`src/rtl/linreg_accum_initiator.sv`:
```
//============================================================================
// Module      : linreg_accum_initiator
// Description : Streams signed (x, y) samples into Sx, Sy, Sxx and Sxy
//               accumulators. At batch end it issues a one-cycle request
//               to an XtX inverse responder and waits, with a cycle bound,
//               for the responder's result.
// Revision    : 1.0 - initial release
//============================================================================
`default_nettype none

module linreg_accum_initiator #(
  parameter int DATA_W      = 16,
  parameter int ACC_W       = 32,
  parameter int MAX_SAMPLES = 1024,
  parameter int TIMEOUT_CYC = 4096
) (
  input  logic                         clk,
  input  logic                         reset,
  input  logic                         in_valid,
  input  logic [DATA_W-1:0]            in_x,
  input  logic [DATA_W-1:0]            in_y,
  input  logic                         in_last,
  output logic                         in_ready,
  output logic                         inv_start,
  output logic [ACC_W-1:0]             inv_x,
  output logic [ACC_W-1:0]             inv_y,
  output logic [$clog2(MAX_SAMPLES):0] n_cnt,
  output logic [ACC_W-1:0]             sum_y,
  output logic [ACC_W-1:0]             sum_xy,
  input  logic                         inv_finished,
  input  logic [ACC_W-1:0]             inv_result,
  output logic [ACC_W-1:0]             result,
  output logic                         done,
  output logic                         err_timeout,
  output logic                         err_ovf,
  output logic                         trunc
);

  localparam int CNT_W  = $clog2(MAX_SAMPLES) + 1;
  localparam int WAIT_W = $clog2(TIMEOUT_CYC + 1);
  localparam int PROD_W = 2 * DATA_W;

  typedef enum logic [2:0] {
    IDLE   = 3'd0,
    ACCUM  = 3'd1,
    LAUNCH = 3'd2,
    WAIT   = 3'd3,
    DONE   = 3'd4
  } state_t;

  state_t r_state;
  state_t w_state_nx;

  // Accumulators and status
  logic [ACC_W-1:0]  r_sx;
  logic [ACC_W-1:0]  r_sy;
  logic [ACC_W-1:0]  r_sxx;
  logic [ACC_W-1:0]  r_sxy;
  logic [CNT_W-1:0]  r_n;
  logic [ACC_W-1:0]  r_result;
  logic              r_err_timeout;
  logic              r_err_ovf;
  logic              r_trunc;
  logic [WAIT_W-1:0] r_wait_cnt;

  // Sample terms, widened so the products never lose bits before extension
  logic signed [PROD_W-1:0] w_xs;
  logic signed [PROD_W-1:0] w_ys;
  logic signed [PROD_W-1:0] w_xx;
  logic signed [PROD_W-1:0] w_xy;
  logic        [ACC_W-1:0]  w_x_ext;
  logic        [ACC_W-1:0]  w_y_ext;
  logic        [ACC_W-1:0]  w_xx_ext;
  logic        [ACC_W-1:0]  w_xy_ext;

  logic [ACC_W-1:0] w_sx_sum;
  logic [ACC_W-1:0] w_sy_sum;
  logic [ACC_W-1:0] w_sxx_sum;
  logic [ACC_W-1:0] w_sxy_sum;
  logic             w_ovf_any;

  logic             w_can_accept;
  logic             w_accept;
  logic [CNT_W-1:0] w_n_next;
  logic             w_hit_max;
  logic             w_wait_expired;
  logic             w_timeout;

  // Two's-complement overflow: operands share a sign the sum does not
  function automatic logic add_ovf(input logic [ACC_W-1:0] a,
                                   input logic [ACC_W-1:0] b,
                                   input logic [ACC_W-1:0] s);
    return (a[ACC_W-1] == b[ACC_W-1]) && (s[ACC_W-1] != a[ACC_W-1]);
  endfunction

  assign w_xs     = PROD_W'($signed(in_x));
  assign w_ys     = PROD_W'($signed(in_y));
  assign w_xx     = w_xs * w_xs;
  assign w_xy     = w_xs * w_ys;
  assign w_x_ext  = ACC_W'($signed(in_x));
  assign w_y_ext  = ACC_W'($signed(in_y));
  assign w_xx_ext = ACC_W'(w_xx);
  assign w_xy_ext = ACC_W'(w_xy);

  assign w_sx_sum  = r_sx  + w_x_ext;
  assign w_sy_sum  = r_sy  + w_y_ext;
  assign w_sxx_sum = r_sxx + w_xx_ext;
  assign w_sxy_sum = r_sxy + w_xy_ext;
  assign w_ovf_any = add_ovf(r_sx,  w_x_ext,  w_sx_sum)  |
                     add_ovf(r_sy,  w_y_ext,  w_sy_sum)  |
                     add_ovf(r_sxx, w_xx_ext, w_sxx_sum) |
                     add_ovf(r_sxy, w_xy_ext, w_sxy_sum);

  assign w_can_accept = (r_state == IDLE) || (r_state == ACCUM);
  assign w_accept     = in_valid && w_can_accept;
  // A sample taken in IDLE always starts a fresh batch at count 1
  assign w_n_next     = (r_state == IDLE) ? CNT_W'(1) : (r_n + 1'b1);
  assign w_hit_max    = (w_n_next == CNT_W'(MAX_SAMPLES));

  // WAIT lasts at most TIMEOUT_CYC cycles; a completion on the last one wins
  assign w_wait_expired = (r_wait_cnt == WAIT_W'(TIMEOUT_CYC - 1));
  assign w_timeout      = (r_state == WAIT) && !inv_finished && w_wait_expired;

  // State register
  always_ff @(posedge clk or posedge reset) begin
    if (reset) begin
      r_state <= IDLE;
    end else begin
      r_state <= w_state_nx;
    end
  end

  // Next-state decode and state-derived handshake outputs
  always_comb begin
    w_state_nx = r_state;
    in_ready   = 1'b0;
    inv_start  = 1'b0;
    done       = 1'b0;
    case (r_state)
      IDLE, ACCUM: begin
        in_ready = 1'b1;
        if (in_valid) begin
          w_state_nx = (in_last || w_hit_max) ? LAUNCH : ACCUM;
        end
      end
      LAUNCH: begin
        inv_start  = 1'b1;
        w_state_nx = WAIT;
      end
      WAIT: begin
        if (inv_finished || w_wait_expired) begin
          w_state_nx = DONE;
        end
      end
      DONE: begin
        done       = 1'b1;
        w_state_nx = IDLE;
      end
      default: w_state_nx = IDLE;
    endcase
  end

  // Accumulators, sample count and sticky flags
  always_ff @(posedge clk or posedge reset) begin
    if (reset) begin
      r_sx          <= '0;
      r_sy          <= '0;
      r_sxx         <= '0;
      r_sxy         <= '0;
      r_n           <= '0;
      r_err_timeout <= 1'b0;
      r_err_ovf     <= 1'b0;
      r_trunc       <= 1'b0;
    end else begin
      if (w_accept) begin
        if (r_state == IDLE) begin
          // New batch: previous sums and status are discarded
          r_sx          <= w_x_ext;
          r_sy          <= w_y_ext;
          r_sxx         <= w_xx_ext;
          r_sxy         <= w_xy_ext;
          r_err_timeout <= 1'b0;
          r_err_ovf     <= 1'b0;
          r_trunc       <= w_hit_max && !in_last;
        end else begin
          r_sx  <= w_sx_sum;
          r_sy  <= w_sy_sum;
          r_sxx <= w_sxx_sum;
          r_sxy <= w_sxy_sum;
          if (w_ovf_any) begin
            r_err_ovf <= 1'b1;
          end
          if (w_hit_max && !in_last) begin
            r_trunc <= 1'b1;
          end
        end
        r_n <= w_n_next;
      end
      if (w_timeout) begin
        r_err_timeout <= 1'b1;
      end
    end
  end

  // Wait-cycle counter, held at zero outside WAIT so each entry starts fresh
  always_ff @(posedge clk or posedge reset) begin
    if (reset) begin
      r_wait_cnt <= '0;
    end else if (r_state != WAIT) begin
      r_wait_cnt <= '0;
    end else begin
      r_wait_cnt <= r_wait_cnt + 1'b1;
    end
  end

  // Responder result capture; completions outside WAIT are ignored
  always_ff @(posedge clk or posedge reset) begin
    if (reset) begin
      r_result <= '0;
    end else if ((r_state == WAIT) && inv_finished) begin
      r_result <= inv_result;
    end
  end

  assign inv_x       = r_sxx;
  assign inv_y       = r_sx;
  assign sum_y       = r_sy;
  assign sum_xy      = r_sxy;
  assign n_cnt       = r_n;
  assign result      = r_result;
  assign err_timeout = r_err_timeout;
  assign err_ovf     = r_err_ovf;
  assign trunc       = r_trunc;

endmodule

`default_nettype wire

```
`config.mk`:
```
export PLATFORM = asap7
export DESIGN_NAME = linreg_accum_initiator
export DESIGN_NICKNAME = d
export VERILOG_FILES = /design/src/rtl/linreg_accum_initiator.sv
export SDC_FILE = /design/constraint.sdc
export NUM_CORES = 2
export LEC_CHECK = 0
export BUFFER_PORTS_ARGS = -buffer_cell BUFx2_ASAP7_75t_R
export CAP_MARGIN = 20
export CORE_UTILIZATION = 35
export CORNER = BC
export DETAILED_ROUTE_END_ITERATION = 8
export GPL_ROUTABILITY_DRIVEN = 0
export HOLD_SLACK_MARGIN = 12.0
export PLACE_DENSITY = 0.53
export SETUP_SLACK_MARGIN = 40.0
export SYNTH_ARGS = -nofsm -noshare
export SYNTH_HDL_FRONTEND = slang
export SYNTH_SLANG_ARGS = --single-unit
export TNS_END_PERCENT = 30
```
`constraint.sdc`:
```
# times in ps, capacitances in fF
create_clock -name clk -period 2120 [get_ports clk]
set_input_delay 212 -clock clk [delete_from_list [all_inputs] [get_ports clk]]
set_output_delay 212 -clock clk [all_outputs]
set_load 1 [all_outputs]
```
# == Yosys cells after proc, flatten, opt, wreduce, memory -nomap -nowiden ==
# Index checks and enable logic that the tools add are counted.
# totals
register_bits,190
latchBits,0
mem_bits_rw,0
romBits,0
in_bits,69
output_inout_bits,177
n_memories,0
# classes
add_sub_neg,6
n_mul,2
div,0
magnitude_cmp,0
eq_ne,17
shifts,0
mux,20
bitwise,3
n_reduce_logical,24
# ops
cell,count
32-bit adder,4
32-bit 2-to-1 mux,4
16-bit by 16-bit multiplier with 32-bit output,2
13-bit by 1-bit adder with 13-bit output (second input constant),1
13-bit by 12-bit equality test with 1-bit output (second input constant),1
13-bit 2-to-1 mux,1
11-bit by 1-bit adder with 11-bit output (second input constant),1
11-bit equality test (second input constant),1
11-bit 2-to-1 mux,1
1-bit 2-to-1 mux,10
1-bit logical AND,9
3-bit one-hot mux with 3 select lines,1
2-bit AND reduction,4
2-bit nonzero test,4
3-bit by 2-bit equality test with 1-bit output (second input constant),2
3-bit 2-to-1 mux,2
1-bit equality test,4
1-bit != test,4
2-bit != test (second input constant),2
3-bit by 1-bit equality test with 1-bit output (second input constant),1
3-bit equality test (second input constant),1
3-bit zero test,1
1-bit logical OR,3
3-bit by 2-bit != test with 1-bit output (second input constant),1
other kinds (4),7

# == Longest topological paths before layout ==
# depth
ltp_word,8
ltp_mapped,39

# == Worst setup path after synthesis ==
# Ideal clock, no wire load.
# synth_timing
kind,input port to flip-flop
startpoint,input in_x[2]
endpoint,"register r_err_ovf, in the netlist err_ovf"
setup_time_ps,15.7
arrival_ps,1153.2
t_required_ps,2104.3
slack_ps,951.1
path_stages,37
path_buffers,5
path_cell_list,BUFx2 > BUFx2 > BUFx2 > BUFx2 > BUFx2 > NAND2x1 > FAx1 > FAx1 > INVx1 > FAx1 > INVx1 > FAx1 > INVx1 > FAx1 > INVx1 > FAx1 > OA22x2 > NAND2x1 > OA211x2 > XNOR2x2 > OA22x2 > OA211x2 > OR5x1 > OA211x2 > AO221x1 > AOI221x1 > OA31x2 > OAI22x1 > AO221x1 > OA211x2 > MAJx2 > INVx1 > MAJx2 > AND3x1 > AOI21x1 > OA211x2 > AOI221x1
# synth_via
elab_chain_cells,8
elab_cells_between_ends,18
classes_between,add/sub: 3; mul: 2; eq/ne: 5; bitwise: 3; reduce/logical: 5
# synth_lines
element,line,source
start: declaration,20,"input logic [DATA_W-1:0] in_x,"
16-bit by 16-bit multiplier with 32-bit output or 32-bit adder (tied branches),"98, 105",
32-bit adder or 1-bit != test (tied branches),"107, 93",
1-bit != test or 1-bit logical AND (tied branches),93,return (a[ACC_W-1] == b[ACC_W-1]) && (s[ACC_W-1] != a[ACC_W-1]);
1-bit logical AND or 1-bit OR (tied branches),"93, 109",
1-bit OR,110,"add_ovf(r_sy, w_y_ext, w_sy_sum) |"
1-bit OR *,111,"add_ovf(r_sxx, w_xx_ext, w_sxx_sum) |"
2-bit nonzero test (no source line) *,--,
2-bit AND reduction (no source line) *,--,
end signal: assignment,172,r_err_ovf <= 1'b0;
end signal: assignment,183,r_err_ovf <= 1'b0;
end signal: assignment,191,r_err_ovf <= 1'b1;
end: declaration,62,logic r_err_ovf;
# Mark *: on every way between the ends. The rest lies on a longest branch, timed or not.
# A chain may end at the register's enable or synchronous reset.

# == Worst setup path in the final report ==
# Ends and elaborated chain as after synthesis.

==> results.md <==
Placement:
- The estimated wirelength of the detail-placed design is about 10 mm.
- In this run the tool buffered the top-level ports with roughly 250 buffer cells.

Setup path:
- The delay of the slowest cell on the worst path is ~97 ps.
- The slowest stage of the critical path is the FAx1_ASAP7_75t_R cell.
- The type of element launching the critical path is an input port.
- The biggest fanout along the worst timing path is 45.
- The depth of the worst register-to-register path is 28.
- Data on the critical path is required at its endpoint by between 2000 and 2500 ps.
- The worst path arrival time is 1217 ps.
- The cell seen most often among critical-path stages is MAJx2_ASAP7_75t_R.
- The critical path is of the input port to register type.
- The worst setup path is captured at a register.

Die:
- The total area inside the core boundary comes to approximately 0.0015 mm2.
- For this configuration, the core starts out at a cell density of 0.3520.
- The die span in y is 40.23 um.
- The standard-cell row count is 141.
- Pin placement for this block handled 246 I/O pins.
- The floorplan die area is 0.001618 mm2.
- The floorplan step set the die width to 40.23 um.

Timing:
- The post-route setup TNS is 0 ps.
- Setup violations remaining at the end of the flow were counted as 0.
- The actual slew at the worst max-slew pin is 242.4 ps.
- Dividing the final minimum period by the clock period gives 0.5504.
- The fmax is 857.0 MHz.
- The number of hold violations in the final report is 0.
- The worst clock skew on the final layout is slightly above 20 ps.
- The worst slew margin relative to its limit is 0.2426.
- Setup repair after global routing left no endpoint under its margin.
- The final critical delay including setup and external delays is 1167 ps.
- The count of pins over their slew limit is 0.

Yosys:
- The cell area that synthesis handed to floorplanning was 511.6 um2.
- In this run the mean area of a mapped cell was 0.1150 um2.
- For this run, the number of Yosys warnings is 1.
- The leading register cell type out of synthesis is DFFASRHQNx1_ASAP7_75t_R.
- The number of distinct library cells after synthesis is 49.
- Of the post-synthesis cell area, the dominant cell type holds 0.1648.
- The synthesized instance count is 4450.
- The share of the Yosys chip area taken by registers is 0.1408.
- Summed over all instances, the cell type with the most area after synthesis is FAx1_ASAP7_75t_R.
- The async set-or-reset flop fraction in the synthesized netlist is 1.000.
- In the post-synthesis netlist, the biggest area contributors are FAx1_ASAP7_75t_R, DFFASRHQNx1_ASAP7_75t_R, INVx1_ASAP7_75t_R, XNOR2x2_ASAP7_75t_R, AND2x2_ASAP7_75t_R.
- Synthesis inferred 190 register bits.

Routing:
- Detailed routing placed a total of 1.347 mm of wire on M4.
- The remaining number of nets flagged by the antenna check after routing is 0.
- The first routing iteration left 1055 violations.
- After detailed routing, the number of remaining DRC violations is 0.
- Detailed routing placed a total of 6.382 mm of wire on M3.
- The first TritonRoute pass finished after 5 iterations.
- The detail-routed net length per standard cell is 2.700 um.
- After detailed routing, the total wire length is 13.60 mm.
- The average vias per placed instance is 7.758.
- Across all layers, the routed design uses 39090 vias.
- In the final routing, the length of wire on M2 measures between 5 and 6 mm.

Global routing:
- The largest net degree at the start of global routing is 81.
- Summed over all layers, the global routing overflow is 0.
- The first global-routing pass estimated around 20 mm of wire.
- The via count of the first global-routing pass is 34580.
- The overall fraction of global-route tracks in use is 0.09986.

Final layout:
- The number of nets in the layout is 5155.
- For this run, the share of the core covered by cells in the final layout is 0.3723.
- In the final layout, the multi-input gates occupy between 300 and 400 um2.
- The most common cell after layout, fill and taps aside is INVx1_ASAP7_75t_R.
- The fill cell instance count of the final layout is 7576.
- Leaving out fill and tap cells, the most frequent cells in the layout are INVx1_ASAP7_75t_R, AND2x2_ASAP7_75t_R, FAx1_ASAP7_75t_R.
- The number of diodes is 0.
- The area of all sequential standard cells is 72.03 um2.
- The fraction of layout instances using a drive strength above 1 is 0.3564.
- The layout overhead on the synthesized area is 5.786%.

Clock network:
- The total of hold buffers inserted after clock tree synthesis is 0.
- TritonCTS built the clock tree.
- The cell chosen for the clock root is BUFx8_ASAP7_75t_R.
- Once the clock tree was built, the resizer swapped 0 gates to a different size.
- The clock tree buffer depth is 2.
- The number of buffers inserted to repair setup after CTS is 0.
- The number of buffers created by CTS is 17.
- The H-tree generated during clock tree synthesis spans 4 levels.
- For the worst-skew pair, the clock arrives at the later sink with an insertion delay of 76 ps.
- The number of clock sinks is 190.
- Clock-pin slew was measured on the worst setup and hold paths at 14 ps.

Run:
- The max capacitance violation total is 0.

Status:
- The flow ran to the end, and the final reports show no timing, DRC or antenna violations.

Min path:
- The min-delay analysis places its worst path in the category register to register.
- Counting instances, the worst hold path has a depth of 1.
-- worst max-delay path, delay by kind of cell --
| kind | cells | cell delay (ps) |
|---|---|---|
| xor gates and xnor gates | 1 | 31 |
| and+or+nand+nor | 5 | 145 |
| buffers and inverters | 5 | 105 |
| AOI/OAI and AO/OA | 13 | 300 |
| adders and majority gates | 11 | 393 |
-- cells in the mapped netlist (90+ instances only) --
cell type and n:
INVx1_ASAP7_75t_R 927, AND2x2_ASAP7_75t_R 440, AND3x1_ASAP7_75t_R 149, XNOR2x2_ASAP7_75t_R 246, AO21x1_ASAP7_75t_R 247, XOR2x2_ASAP7_75t_R 118, NAND2x1_ASAP7_75t_R 195, MAJx2_ASAP7_75t_R 160
DFFASRHQNx1_ASAP7_75t_R 190, OA21x2_ASAP7_75t_R 151, NOR2x1_ASAP7_75t_R 121, BUFx2_ASAP7_75t_R 241, OA211x2_ASAP7_75t_R 93, OR2x2_ASAP7_75t_R 90, OR3x1_ASAP7_75t_R 151, FAx1_ASAP7_75t_R 413
-- stage by stage --
step	worst slack, ps	hold slack [ps]	instance area, um2	cells
after CTS	972.0	40.15	541.2	5039
after floorplan	951.1	38.04	519.8	4639
after global routing	916.7	42.30	541.2	5039
final	953.2	40.90	541.2	5039
after global placement	903.4	39.34	531.4	5007
after detailed placement	891.9	39.34	531.4	5007
-- metal layers --
metal | share of wire | GRT usage | vias to the layer above
M3 | 0.47 | 0.1932 | 2009
M2 | 0.42 | 0.2519 | 23230
M4 | 0.099 | 0.02953 | 164
M6 | 0 | 0 | 0
M5 | 0.016 | 0.01376 | 6
M7 | 0 | 0 | -
M1 | - | - | 13680
-- cells by family (layout without fill, tap and decap cells) --
kind of cell / after synthesis / count (layout) / share of synthesized area
adders and majority gates: 573 / 573 / 0.2058
xor gates and xnor gates: 367 / 367 / 0.1151
AOI/OAI and AO/OA: 880 / 880 / 0.1996
buffers and inverters: 1177 / 1224 / 0.1157
other: 1 / 190 / 0.00008550
DFF: 190 / 190 / 0.1408
and+or+nand+nor: 1262 / 1262 / 0.2229
-- sequential cells by signal, summed over array words and instances, names as in the netlist --
register,flops
err_timeout,1
result,32
inv_x,32
trunc,1
sum_y,32
inv_y,32
r_state,3
sum_xy,32
err_ovf,1
r_wait_cnt,13
n_cnt,11
-- path summary, 6_finish.rpt --
path	slack, ps	end	start
worst min register to register	41	sum_xy[5]	sum_xy[5]
worst max-delay path	953	err_ovf	in_x[2]
worst max register to register	1416	err_ovf	inv_x[1]
worst min-delay path	41	sum_xy[5]	sum_xy[5]
max in group asynchronous	1807	sum_xy[27]	reset
min in group asynchronous	154	inv_x[13]	reset
-- layout make-up --
class	count	area share
clock buffer	17	0.009807
inverter	929	0.07525
clock inverter	15	0.008191
sequential	190	0.1331
tap	353	0.01902
timing repair buffer	263	0.03602
multi-input combinational	3082	0.7033
tie	190	0.01536
Power is left out: the tool's default activity adds up to more than one toggle a clock period on the data nets, which glitch-free logic cannot reach.
